$ cat src/rtl/hld_pkg.sv
// Shared types and parameter defaults for the multi-channel hold generator.
package hld_pkg;

    localparam int unsigned NUM_CH_DEF      = 2;
    localparam int unsigned CNT_W_DEF       = 4;
    localparam int unsigned SYNC_STAGES_DEF = 2;

    typedef enum logic {
        CH_IDLE = 1'b0,
        CH_HOLD = 1'b1
    } ch_state_t;

endpackage

$ cat src/rtl/hld_channel.sv
// One hold channel: IDLE/HOLD FSM with a down counter that sets the pulse width.
module hld_channel
    import hld_pkg::*;
#(
    parameter int unsigned CNT_W = CNT_W_DEF
) (
    input  logic             clk_ext,
    input  logic             rst_n,
    input  logic             clr,
    input  logic             start,
    input  logic [CNT_W-1:0] len,
    output logic             hld,
    output logic             busy
);

    ch_state_t        r_state;
    ch_state_t        w_state_nxt;
    logic [CNT_W-1:0] r_cnt;
    logic [CNT_W-1:0] w_cnt_nxt;

    always_ff @(posedge clk_ext or negedge rst_n) begin
        if (!rst_n) begin
            r_state <= CH_IDLE;
            r_cnt   <= '0;
        end else begin
            r_state <= w_state_nxt;
            r_cnt   <= w_cnt_nxt;
        end
    end

    // Length is captured at start so later len changes leave this hold untouched.
    always_comb begin
        w_state_nxt = r_state;
        w_cnt_nxt   = r_cnt;
        if (clr) begin
            w_state_nxt = CH_IDLE;
            w_cnt_nxt   = '0;
        end else begin
            case (r_state)
                CH_IDLE: begin
                    if (start) begin
                        w_state_nxt = CH_HOLD;
                        w_cnt_nxt   = len;
                    end
                end
                CH_HOLD: begin
                    if (r_cnt == '0) begin
                        w_state_nxt = CH_IDLE;
                    end else begin
                        w_cnt_nxt = r_cnt - 1'b1;
                    end
                end
                default: w_state_nxt = CH_IDLE;
            endcase
        end
    end

    assign hld  = (r_state == CH_HOLD);
    assign busy = (r_state == CH_HOLD);

endmodule

$ cat src/rtl/hld_gen_mc.sv
// Multi-channel hold generator: synchronises div_m/div_n, spreads div_m edges
// round-robin over hold channels and drives reset_pd with harmonic compensation.
module hld_gen_mc
    import hld_pkg::*;
#(
    parameter int unsigned NUM_CH      = NUM_CH_DEF,
    parameter int unsigned CNT_W       = CNT_W_DEF,
    parameter int unsigned SYNC_STAGES = SYNC_STAGES_DEF
) (
    input  logic              clk_ext,
    input  logic              rst_n,
    input  logic              en,
    input  logic              sel,
    input  logic              div_m,
    input  logic              div_n,
    input  logic [CNT_W-1:0]  hold_len,
    input  logic [NUM_CH-1:0] ch_mask,
    input  logic              harm_en,
    input  logic              ovr_clr,
    output logic [NUM_CH-1:0] hld,
    output logic              reset_pd,
    output logic              busy,
    output logic              overrun
);

    localparam int unsigned PTR_W = (NUM_CH > 1) ? $clog2(NUM_CH) : 1;

    logic [SYNC_STAGES-1:0] r_sync_m;
    logic [SYNC_STAGES-1:0] r_sync_n;
    logic                   r_dly_m;
    logic                   r_dly_n;
    logic                   w_s_m;
    logic                   w_s_n;
    logic                   w_rise_m;
    logic                   w_rise_n;
    logic                   w_fall_n;

    logic [PTR_W-1:0]  r_ptr;
    logic [PTR_W-1:0]  w_pick;
    logic [PTR_W-1:0]  w_ptr_nxt;
    logic              w_found;
    logic              w_ev;
    logic              w_go;
    logic              w_drop;
    logic [NUM_CH-1:0] w_elig;
    logic [NUM_CH-1:0] w_start;
    logic [NUM_CH-1:0] w_hld;
    logic [NUM_CH-1:0] w_busy;

    logic r_overrun;
    logic r_harm_hold;
    logic r_harm_flag;

    // Plain flop chains; the extra delay flop gives the edge detectors.
    always_ff @(posedge clk_ext or negedge rst_n) begin
        if (!rst_n) begin
            r_sync_m <= '0;
            r_sync_n <= '0;
            r_dly_m  <= 1'b0;
            r_dly_n  <= 1'b0;
        end else begin
            r_sync_m <= {r_sync_m[SYNC_STAGES-2:0], div_m};
            r_sync_n <= {r_sync_n[SYNC_STAGES-2:0], div_n};
            r_dly_m  <= r_sync_m[SYNC_STAGES-1];
            r_dly_n  <= r_sync_n[SYNC_STAGES-1];
        end
    end

    assign w_s_m    = r_sync_m[SYNC_STAGES-1];
    assign w_s_n    = r_sync_n[SYNC_STAGES-1];
    assign w_rise_m = w_s_m & ~r_dly_m;
    assign w_rise_n = w_s_n & ~r_dly_n;
    assign w_fall_n = ~w_s_n & r_dly_n;

    assign w_elig = ch_mask & ~w_busy;

    // Downward scan so the last hit is the first eligible channel at or after r_ptr.
    always_comb begin
        w_found = 1'b0;
        w_pick  = '0;
        for (int k = int'(NUM_CH) - 1; k >= 0; k--) begin
            if (w_elig[PTR_W'((int'(r_ptr) + k) % int'(NUM_CH))]) begin
                w_found = 1'b1;
                w_pick  = PTR_W'((int'(r_ptr) + k) % int'(NUM_CH));
            end
        end
    end

    assign w_ptr_nxt = (32'(w_pick) == NUM_CH - 1) ? '0 : w_pick + 1'b1;
    assign w_ev      = en & sel & w_rise_m;
    assign w_go      = w_ev & w_found;
    assign w_drop    = w_ev & ~w_found;

    always_ff @(posedge clk_ext or negedge rst_n) begin
        if (!rst_n) begin
            r_ptr       <= '0;
            r_overrun   <= 1'b0;
            r_harm_hold <= 1'b0;
            r_harm_flag <= 1'b0;
        end else begin
            if (w_drop) begin
                r_overrun <= 1'b1;
            end else if (ovr_clr) begin
                r_overrun <= 1'b0;
            end
            if (!en) begin
                r_ptr       <= '0;
                r_harm_hold <= 1'b0;
                r_harm_flag <= 1'b0;
            end else begin
                if (w_go) begin
                    r_ptr <= w_ptr_nxt;
                end
                if (w_fall_n) begin
                    r_harm_flag <= w_s_m;
                end
                if (!harm_en) begin
                    r_harm_hold <= 1'b0;
                end else if (w_rise_n) begin
                    r_harm_hold <= w_s_m | r_harm_flag;
                end
            end
        end
    end

    for (genvar g = 0; g < NUM_CH; g++) begin : g_ch
        assign w_start[g] = w_go && (w_pick == PTR_W'(g));

        hld_channel #(
            .CNT_W (CNT_W)
        ) u_ch (
            .clk_ext (clk_ext),
            .rst_n   (rst_n),
            .clr     (~en),
            .start   (w_start[g]),
            .len     (hold_len),
            .hld     (w_hld[g]),
            .busy    (w_busy[g])
        );
    end

    assign hld      = w_hld;
    assign reset_pd = (|w_hld) | r_harm_hold;
    assign busy     = |w_busy;
    assign overrun  = r_overrun;

endmodule

$ cat config.mk
export PLATFORM = asap7
export DESIGN_NAME = hld_gen_mc
export DESIGN_NICKNAME = d
export VERILOG_FILES = /design/src/rtl/hld_pkg.sv /design/src/rtl/hld_channel.sv /design/src/rtl/hld_gen_mc.sv
export SDC_FILE = /design/constraint.sdc
export NUM_CORES = 1
export LEC_CHECK = 0
export ABC_AREA = 1
export BUFFER_PORTS_ARGS = -buffer_cell BUFx2_ASAP7_75t_R
export CAP_MARGIN = 10
export CORE_AREA = 3 3 10.3 8.3
export CORNER = WC
export CTS_CLUSTER_DIAMETER = 30
export DETAILED_ROUTE_END_ITERATION = 8
export DIE_AREA = 0 0 13.3 11.3
export GPL_TIMING_DRIVEN = 0
export PLACE_DENSITY = 0.77
export SLEW_MARGIN = 20
export SYNTH_ARGS = -nofsm -noshare
export SYNTH_HDL_FRONTEND = slang
export SYNTH_SLANG_ARGS = --single-unit
$ cat constraint.sdc
# times in ps, capacitances in fF
create_clock -name clk_ext -period 300 [get_ports clk_ext]
set_clock_uncertainty 10 [all_clocks]
set_input_delay 30 -clock clk_ext [delete_from_list [all_inputs] [get_ports clk_ext]]
set_output_delay 30 -clock clk_ext [all_outputs]
set_load 10 [all_outputs]
==> results of run 1 <==
==> cell usage after synthesis (2+ instances only) <==
master,count,share of area (%)
NOR2x2,3,2.4
INVx2,2,0.63
OA21x2,4,2.2
INVx3,2,0.79
NAND3x1,5,4.4
AOI21x1,6,3.8
OAI21x1,15,9.5
INVx1,16,3.8
AO21x1,4,1.9
NOR2x1,6,2.9
BUFx6f,3,2.4
OR2x2,2,0.95
OR3x1,2,0.95
DFFASRHQNx1,20,41
NAND2x2,2,1.6
NAND2x1,25,12
BUFx2,3,1.2
AND2x2,5,2.4
==> routing by layer <==
layer	track usage [%]	vias to the layer above
M7	0	-
M6	0	0
M5	1.23	0
M4	1.41	18
M3	6.34	68
M2	6.21	708
M1	-	547
==> sequential cells by signal, indices dropped and copies added (netlist names) <==
signal and cells:
r_dly_m 1, g_ch.u_ch.busy 2, overrun 1, r_dly_n 1
r_harm_flag 1, g_ch.u_ch.r_cnt 8, r_sync_n 2, r_ptr 1
r_harm_hold 1, r_sync_m 2
==> final timing paths <==
kind | endpoint | cells past startpoint | start | slack [ps]
max | g_ch[1].u_ch.r_cnt[0] | 8 | g_ch[0].u_ch.busy | -48
min | overrun | 3 | rst_n | 2
max reg2reg | g_ch[1].u_ch.r_cnt[0] | 8 | g_ch[0].u_ch.busy | -48
min reg2reg | r_sync_m[1] | 1 | r_sync_m[0] | 57
max in group asynchronous | g_ch[0].u_ch.r_cnt[1] | 3 | rst_n | 238
min in group clk_ext | overrun | 4 | ch_mask[0] | 14
==> what timing repair did <==
item                                   in CTS  in global routing
setup endpoints to repair                  14                 15
endpoints found under the hold margin      33                  1
hold buffers                               17                  1
gates resized for setup                    27                  8
setup buffers                              14                  9
pin swaps                                  12                 13
==> cell families after synthesis <==
kind of cell	after synthesis	share of synthesized area, %
AO/OA/AOI/OAI	30	18.2
XOR/XNOR	1	0.872
buffers and inverters	27	9.60
flip-flops	20	41.2
other	1	0.238
AND/OR/NAND/NOR	53	29.8
==> final cells by class <==
type	count	area [um2]
timing repair buffer	57	5.02
tie	20	0.875
multi-input combinational	84	9.24
clock inverter	1	0.0729
buffer	6	0.816
inverter	21	1.21
sequential	20	7.58
fill	165	9.08
clock buffer	3	0.219
tap	36	1.05
==> power breakdown <==
| group | internal (mW) | switching (mW) |
|---|---|---|
| Clock | 0.00925 | 0.0195 |
| Sequential | 0.0433 | 0.00178 |
| Combinational | 0.0141 | 0.0173 |
==> per-stage QoR <==
step                total power, mW  setup WS (ps)  TNS [ps]  cell area, um2
floorplan                    0.0649          -31.5      -219            19.4
global placement             0.0700          -45.0      -326            21.6
detailed placement           0.0704          -49.4      -380            21.6
CTS                           0.104          -46.4      -477            25.0
global route                  0.110          -58.7      -597            26.1
finish                        0.105          -47.7      -450            26.1
==> worst max-delay path, delay by kind of cell, from the launching register on <==
family	cells	cell delay, ps
DFF	1	97
AOI/OAI and AO/OA	1	48
buffers and inverters	2	69
and+or+nand+nor	5	97
==> results.md, run 1 <==
- Core area: 35.2 um2
- Worst-margin pin slew: 133 ps
- Top routing layer in use: M5
- Hold Vio Cnt, Final: 0
- Placed Instances: 203
- Port buffer count: 16
- Synthesized area per cell: 0.139 um2
- Initial Util: 52.3%
- CP peak stage delay: 97 ps
- Pwr dens: 4040 nW/um2
- Worst setup EP type: flop
- Die area: 150 um2
- Layout cell share with drive strength beyond 1: 44.8%
- Global-route wire length before repair: 611 um
- Die width: 13.3 um
- Worst Setup Slack, final: -47.7 ps
- Non-Filler Instances: 248
- Remaining DRCs: 0
- CTS Root Cell: BUFx2
- Hold_ws: 2.40 ps
- Fin crit period: 348 ps
- Min-Delay Path Class: input port to async pin
- DR WL M3: 192 um
- Total wire length: 374 um
- Max-cap violation count: 0
- Fmax: 2880 MHz
- Violated checks: setup timing
- Crit path cell chain: BUFx6f, NAND2x2, NOR2x1, BUFx3, NAND3x1, AOI21x1, NAND2x1, NAND2x1
- Pin count of the biggest net entering global routing: 21
- CP max-delay cell: DFFASRHQNx1
- Antenna-violating nets left: 0
- Clk Latency, worst-skew pair: 70 ps
- Req. time, crit path: 334 ps
- Crit path DAT: 382 ps
- Detailed placement HPWL: 267 um
- Status: complete, but fails checks
- Commonest non-fill, non-tap cell in the layout: BUFx2
- Placement Rows: 18
- Vias: 1,341
- Area growth syn-to-layout: 41.9%
- CTS buffer count: 3
- Final Setup Violations: 14
- Vias in the first global route: 1,314
- Mapped Cells: 132
- Max Root-Sink Buffers: 2
- CTS tree: built
- Util after Layout: 74.2%
- Clock sinks: 20
- #FFs+latches synth: 20
- Total gr overflow: 0
- M4 wire length: 31 um
- Most used cell, CP: NAND2x1
- Ys Warns: 1
- Per-cell routed wire length: 1.51 um
- Most frequent cells in the layout: BUFx2, NAND2x1, DFFASRHQNx1, TIEHIx1
- Seq/Total Area, Yosys: 41.2%
- Slew margin rel.: 58.3%
- Crit-path max FO: 5
- RD Place Congestion: 0.505
- Syn Std Cell Area: 18.4 um2
- Leakage: 337 nW
- Top-level I/O count: 19
- Final Cycle Share: 116%
- Asr flop ratio synth: 100%
- Ant. Diodes: 0
- Worst Setup Path Type: flop to flop
- VDD IR-drop max: 0.00156 V
- Clock transition at path regs: 55 ps
- Die Ht: 11.3 um
- M2 WL: 129 um
- Initial DRC Count: 7
- Cell variety after synth: 25
- First-pass iteration count of the detailed router: 2
- Layout Nets: 227
- RSZ-0062 raised after global routing: yes
- Vias per Instance: 5.41
- CP Launch Type: flop
- # H-tree levels: 1
- Total global-route track usage: 3.12%
- Final Slew Violations: 0
- Synth Flop Type: DFFASRHQNx1
(Power assumes the default switching activity.)
==> run 2, diff against run 1 <==
--- a/config.mk
+++ b/config.mk
@@ -8,13 +8,15 @@
 export ABC_AREA = 1
 export BUFFER_PORTS_ARGS = -buffer_cell BUFx2_ASAP7_75t_R
 export CAP_MARGIN = 10
-export CORE_AREA = 3 3 10.3 8.3
+export CORE_AREA = 3 3 10.1 8.2
 export CORNER = WC
 export CTS_CLUSTER_DIAMETER = 30
 export DETAILED_ROUTE_END_ITERATION = 8
-export DIE_AREA = 0 0 13.3 11.3
+export DIE_AREA = 0 0 13.1 11.2
 export GPL_TIMING_DRIVEN = 0
-export PLACE_DENSITY = 0.77
+export PLACE_DENSITY = 0.78
+export RECOVER_POWER = 100
+export SKIP_LAST_GASP = 1
 export SLEW_MARGIN = 20
 export SYNTH_ARGS = -nofsm -noshare
 export SYNTH_HDL_FRONTEND = slang
==> constraint.sdc (replaced) <==
# times in ps, capacitances in fF
create_clock -name clk_ext -period 420 [get_ports clk_ext]
set_clock_uncertainty 10 [all_clocks]
set_input_delay 42 -clock clk_ext [delete_from_list [all_inputs] [get_ports clk_ext]]
set_output_delay 42 -clock clk_ext [all_outputs]
set_load 10 [all_outputs]
==> run 2 against run 1 <==
Effect of this change:
- the flow now finishes without violations
- die area shrank 2.4%
- global-route usage down 0.33 points
- total power is 33% lower
- critical path depth fell by 4
- setup slack better by 78 ps
- register-to-register slack gained 90 ps
- flip-flop and latch count unchanged
==> results.md, run 2 (synthesis results as in run 1) <==
- Status: completed
- Initial Util: 53.5%
- Total global-route track usage: 2.79%
- Global-route wire length before repair: 534 um
- Final Slew Violations: 0
- Post-CTS sizing: 0
- Die width: 13.1 um
- Ant. Diodes: 0
- FF/Latch Area: 7.58 um2
- Psw: 0.0260 mW
- Worst Setup Slack, final: 30.7 ps
- CP Launch Type: flop
- Power share of the combinational group: 25.1%
- Leakage: 228 nW
- Layout cell share with drive strength beyond 1: 32.6%
- Reg with most FFs: g_ch.u_ch.r_cnt
- Pwr dens: 3150 nW/um2
- Detailed placement HPWL: 260 um
- Area growth syn-to-layout: 22.4%
- Min-Delay Path Class: input port to flop
- Worst setup EP type: output pin
- Per-cell routed wire length: 1.43 um
- Hold_ws: 5.16 ps
- Fin crit period: 389 ps
- Footprint of the multi-input gates: 8.88 um2
- Clock transition at path regs: 56 ps
- Clock power share: 29.0%
- Vias in the first global route: 1,152
- Setup Fix Bufs, Post-CTS: 0
- # H-tree levels: 1
- Max Root-Sink Buffers: 2
- Vias: 1,158
- Port buffer count: 16
- RD Place Congestion: 0.498
- Total wire length: 315 um
- Clk Latency, worst-skew pair: 69 ps
- Crit-path max FO: 8
- Total gr overflow: 0
- Initial DRC Count: 13
- Hold Vio Cnt, Final: 0
- Flop pwr share: 45.9%
- Req. time, crit path: 368 ps
- Die Ht: 11.2 um
- Non-Filler Instances: 220
- CTS buffer count: 3
- Internal Power: 0.0446 mW
- VDD IR-drop max: 0.00102 V
- Crit path DAT: 337 ps
- Vias per Instance: 5.26
- Pin count of the biggest net entering global routing: 21
- Max-cap violation count: 0
- Largest register FFs: 8
- Slew margin rel.: 59.9%
- Layout Nets: 199
- TNS Setup: 0 ps
- Most frequent cells in the layout: BUFx2, NAND2x1, DFFASRHQNx1, TIEHIx1, INVx1
- Clock sinks: 20
- Placement Rows: 18
- First-pass iteration count of the detailed router: 4
- Antenna-violating nets left: 0
- Worst Setup Path Type: flop to output pin
- Commonest non-fill, non-tap cell in the layout: BUFx2
- Place WS: 58.9 ps
- RSZ-0062 raised after global routing: no
- CTS Root Cell: BUFx2
- Final Setup Violations: 0
- Final Cycle Share: 92.7%
- Remaining DRCs: 0
- Worst-margin pin slew: 128 ps
- CTS tree: built
- Fill cell count: 186
- Die area: 147 um2
- Top-level I/O count: 19
- Net Sw Frac: 36.7%
- Placed Instances: 203
- Util after Layout: 65.5%
- Fmax: 2570 MHz
- Core area: 34.4 um2
-- run 2: power groups by stage --
stage	logic [mW]	clock network, mW	registers [mW]
2_1_floorplan	0.0129	0	0.0334
3_3_place_gp	0.0164	0	0.0335
3_5_place_dp	0.0167	0	0.0335
4_1_cts	0.0181	0.0211	0.0326
5_1_grt	0.0188	0.0223	0.0327
6_report	0.0178	0.0205	0.0325
-- run 2: final cells by class --
type / instances / share of cell area (%)
buffer: 6 / 2.91
clock buffer: 3 / 0.972
clock inverter: 1 / 0.324
inverter: 21 / 4.73
multi-input combinational: 84 / 39.4
sequential: 20 / 33.7
tap: 36 / 4.66
tie: 20 / 3.89
timing repair buffer: 29 / 9.39
-- run 2: final timing paths --
kind                                        start               endpoint  slack [ps]  depth (start not counted)
min in group asynchronous                   rst_n                r_dly_n          15                          3
worst max-delay path            g_ch[1].u_ch.busy               reset_pd          31                          4
worst min register to register        r_sync_n[0]            r_sync_n[1]          57                          1
worst min-delay path                        div_m            r_sync_m[0]           5                          3
worst max register to register  g_ch[0].u_ch.busy  g_ch[0].u_ch.r_cnt[1]          43                          7
max in group asynchronous                   rst_n  g_ch[1].u_ch.r_cnt[1]         348                          3
-- run 2: per-layer routing --
layer  global-route usage (%)  vias up  routed length (um)
M1                          -      492                   -
M2                       5.87      610                 121
M3                       4.98       39                 146
M4                       1.49       17                  21
M5                       1.42        0                  26
M6                          0        0                   0
M7                          0        -                   0
-- run 2: per-stage QoR --
step	total power, mW	cell area, um2
floorplan	0.0463	19.2
global placement	0.0498	21.4
detailed placement	0.0502	21.4
CTS	0.0717	22.6
global route	0.0738	22.5
finish	0.0708	22.5
-- run 2: what timing repair did --
item                                    in CTS  in global routing
endpoints found under the setup margin       0                  0
hold endpoints to repair                    29                  1
hold buffers                                12                  1
-- run 2: worst max-delay path, stage by stage, from the launching register on --
cell         delay [ps]
DFFASRHQNx1         100
BUFx6f               39
INVx3                24
OR3x1                46
BUFx2                55
==> run 3, diff against run 2 <==
==> constraint.sdc (replaced) <==
# times in ps, capacitances in fF
create_clock -name clk_ext -period 420 [get_ports clk_ext]
set_clock_uncertainty 10 [all_clocks]
set_input_delay 21 -clock clk_ext [delete_from_list [all_inputs] [get_ports clk_ext]]
set_output_delay 21 -clock clk_ext [all_outputs]
set_load 10 [all_outputs]
==> run 3 against run 2 <==
Effect of this change:
- count of clock-buffer cells in the layout is the same
- final cell count grew 3.2%
- clock power barely moved
- via count up 2.2%
- largest cell class unchanged
==> results.md, run 3 (synthesis results as in run 1) <==
- Per-cell routed wire length: 1.44 um
- First-pass iteration count of the detailed router: 4
- VDD IR-drop max: 0.00105 V
- Worst r2r dst: g_ch[0].u_ch.r_cnt[1]
- Port buffer count: 16
- Remaining DRCs: 0
- Worst setup EP type: output pin
- Clk Latency, worst-skew pair: 71 ps
- Worst-margin pin slew: 129 ps
- Layout cell share with drive strength beyond 1: 35.1%
- CTS buffer count: 3
- Fmax: 2630 MHz
- Clock transition at path regs: 57 ps
- Vias per Instance: 5.21
- Final Setup Violations: 0
- Total wire length: 326 um
- Core area: 34.4 um2
- Placement Rows: 18
- Util after Layout: 66.9%
- Antenna-violating nets left: 0
- Reg2reg start: g_ch[0].u_ch.busy
- Area growth syn-to-layout: 25.1%
- Die width: 13.1 um
- Min-Delay Path Class: input port to flop
- RSZ-0062 raised after global routing: no
- WHS Path Cells: 5
- Req. time, crit path: 389 ps
- Final Slew Violations: 0
- CTS tree: built
- Vias in the first global route: 1,204
- Hold path startpoint: en
- TNS Setup: 0 ps
- Die Ht: 11.2 um
- Leakage: 233 nW
- RD Place Congestion: 0.498
- Slew margin rel.: 59.7%
- Detailed placement HPWL: 260 um
- Placed Instances: 203
- Commonest non-fill, non-tap cell in the layout: BUFx2
- Largest register FFs: 8
- Initial Util: 53.5%
- Vias: 1,183
- Global-route wire length before repair: 552 um
- Clock sinks: 20
- Pwr dens: 3120 nW/um2
- Fin crit period: 380 ps
- Initial DRC Count: 23
- Most frequent cells in the layout: BUFx2, NAND2x1, DFFASRHQNx1, TIEHIx1, INVx1
- Worst Setup Path Type: flop to output pin
- Layout Nets: 206
- Top-level I/O count: 19
- Total global-route track usage: 2.88%
- Worst Setup Slack, final: 39.8 ps
- Final Cycle Share: 90.5%
- CP Launch Type: flop
- Crit path DAT: 349 ps
- Max-cap violation count: 0
- Total gr overflow: 0
- Status: completed
- Die area: 147 um2
- Place WS: 58.9 ps
- Max Root-Sink Buffers: 2
- Post-CTS sizing: 0
- Reg with most FFs: g_ch.u_ch.r_cnt
- WHS Endpoint: g_ch[0].u_ch.r_cnt[0]
- Non-Filler Instances: 227
- Hold Vio Cnt, Final: 0
- Crit-path max FO: 8
- Pin count of the biggest net entering global routing: 21
- Worst reg2reg path depth: 7
- R2r setup slk: 42 ps
- # H-tree levels: 1
- Ant. Diodes: 0
- CTS Root Cell: BUFx2
-- run 3: changes by cell type in the layout (fill, tap and decap cells not counted), sizes merged --
| cell | previous run | this run |
|---|---|---|
| BUF | 38 | 45 |
-- run 3: final cells by class --
cell class | count | area, um2
fillers | 189 | 11.4
multi-input cells | 84 | 8.88
flip-flops and latches | 20 | 7.58
repair buffers | 36 | 2.62
inverters | 21 | 1.05
well taps | 36 | 1.05
tie cells | 20 | 0.875
plain buffers | 6 | 0.656
clock buffers | 3 | 0.219
clock inverters | 1 | 0.0729
-- run 3: worst max path at each step --
stage	end	from	slack (ps)
6_report	hld[1]	g_ch[1].u_ch.busy	40
5_1_grt	g_ch[0].u_ch.r_cnt[1]	g_ch[0].u_ch.busy	21
4_1_cts	reset_pd	g_ch[0].u_ch.busy	48
3_5_place_dp	g_ch[0].u_ch.r_cnt[2]	g_ch[0].u_ch.busy	59
3_3_place_gp	g_ch[0].u_ch.r_cnt[1]	g_ch[0].u_ch.busy	63
2_1_floorplan	g_ch[0].u_ch.r_cnt[1]	g_ch[0].u_ch.busy	78
-- run 3: power breakdown --
group	switching (mW)	total [mW]	internal, mW
logic	0.0108	0.0187	0.00770
registers	0.00158	0.0325	0.0309
clock network	0.0140	0.0206	0.00661
total	0.0264	0.0719	0.0452
-- run 3: per-stage QoR --
stage / cell area (um2) / total power, mW / hold WS [ps]
floorplan: 19.2 / 0.0463 / -17.2
global placement: 21.4 / 0.0498 / 17.8
detailed placement: 21.4 / 0.0502 / 18.1
CTS: 23.2 / 0.0727 / 2.25
global route: 23.0 / 0.0747 / 3.92
finish: 23.0 / 0.0719 / 4.76
-- run 3: metal layers --
| metal | track usage (%) | up-vias | routed length [um] | share of wire, % |
|---|---|---|---|---|
| M4 | 1.43 | 15 | 19 | 5.8 |
| M5 | 1.59 | 0 | 29 | 8.9 |
| M3 | 5.16 | 35 | 150 | 46 |
| M6 | 0 | 0 | 0 | 0 |
| M1 | - | 506 | - | - |
| M2 | 6.01 | 627 | 127 | 39 |
| M7 | 0 | - | 0 | 0 |
-- run 3: worst max-delay path, stage by stage, from the launching register on --
cell	delay, ps
DFFASRHQNx1	106
BUFx6f	42
INVx2	34
BUFx2	38
BUFx2	56
-- run 3: timing repair --
action | in CTS | in global routing
setup buffers | 0 | 0
hold endpoints to repair | 35 | 0
hold buffers | 20 | 0
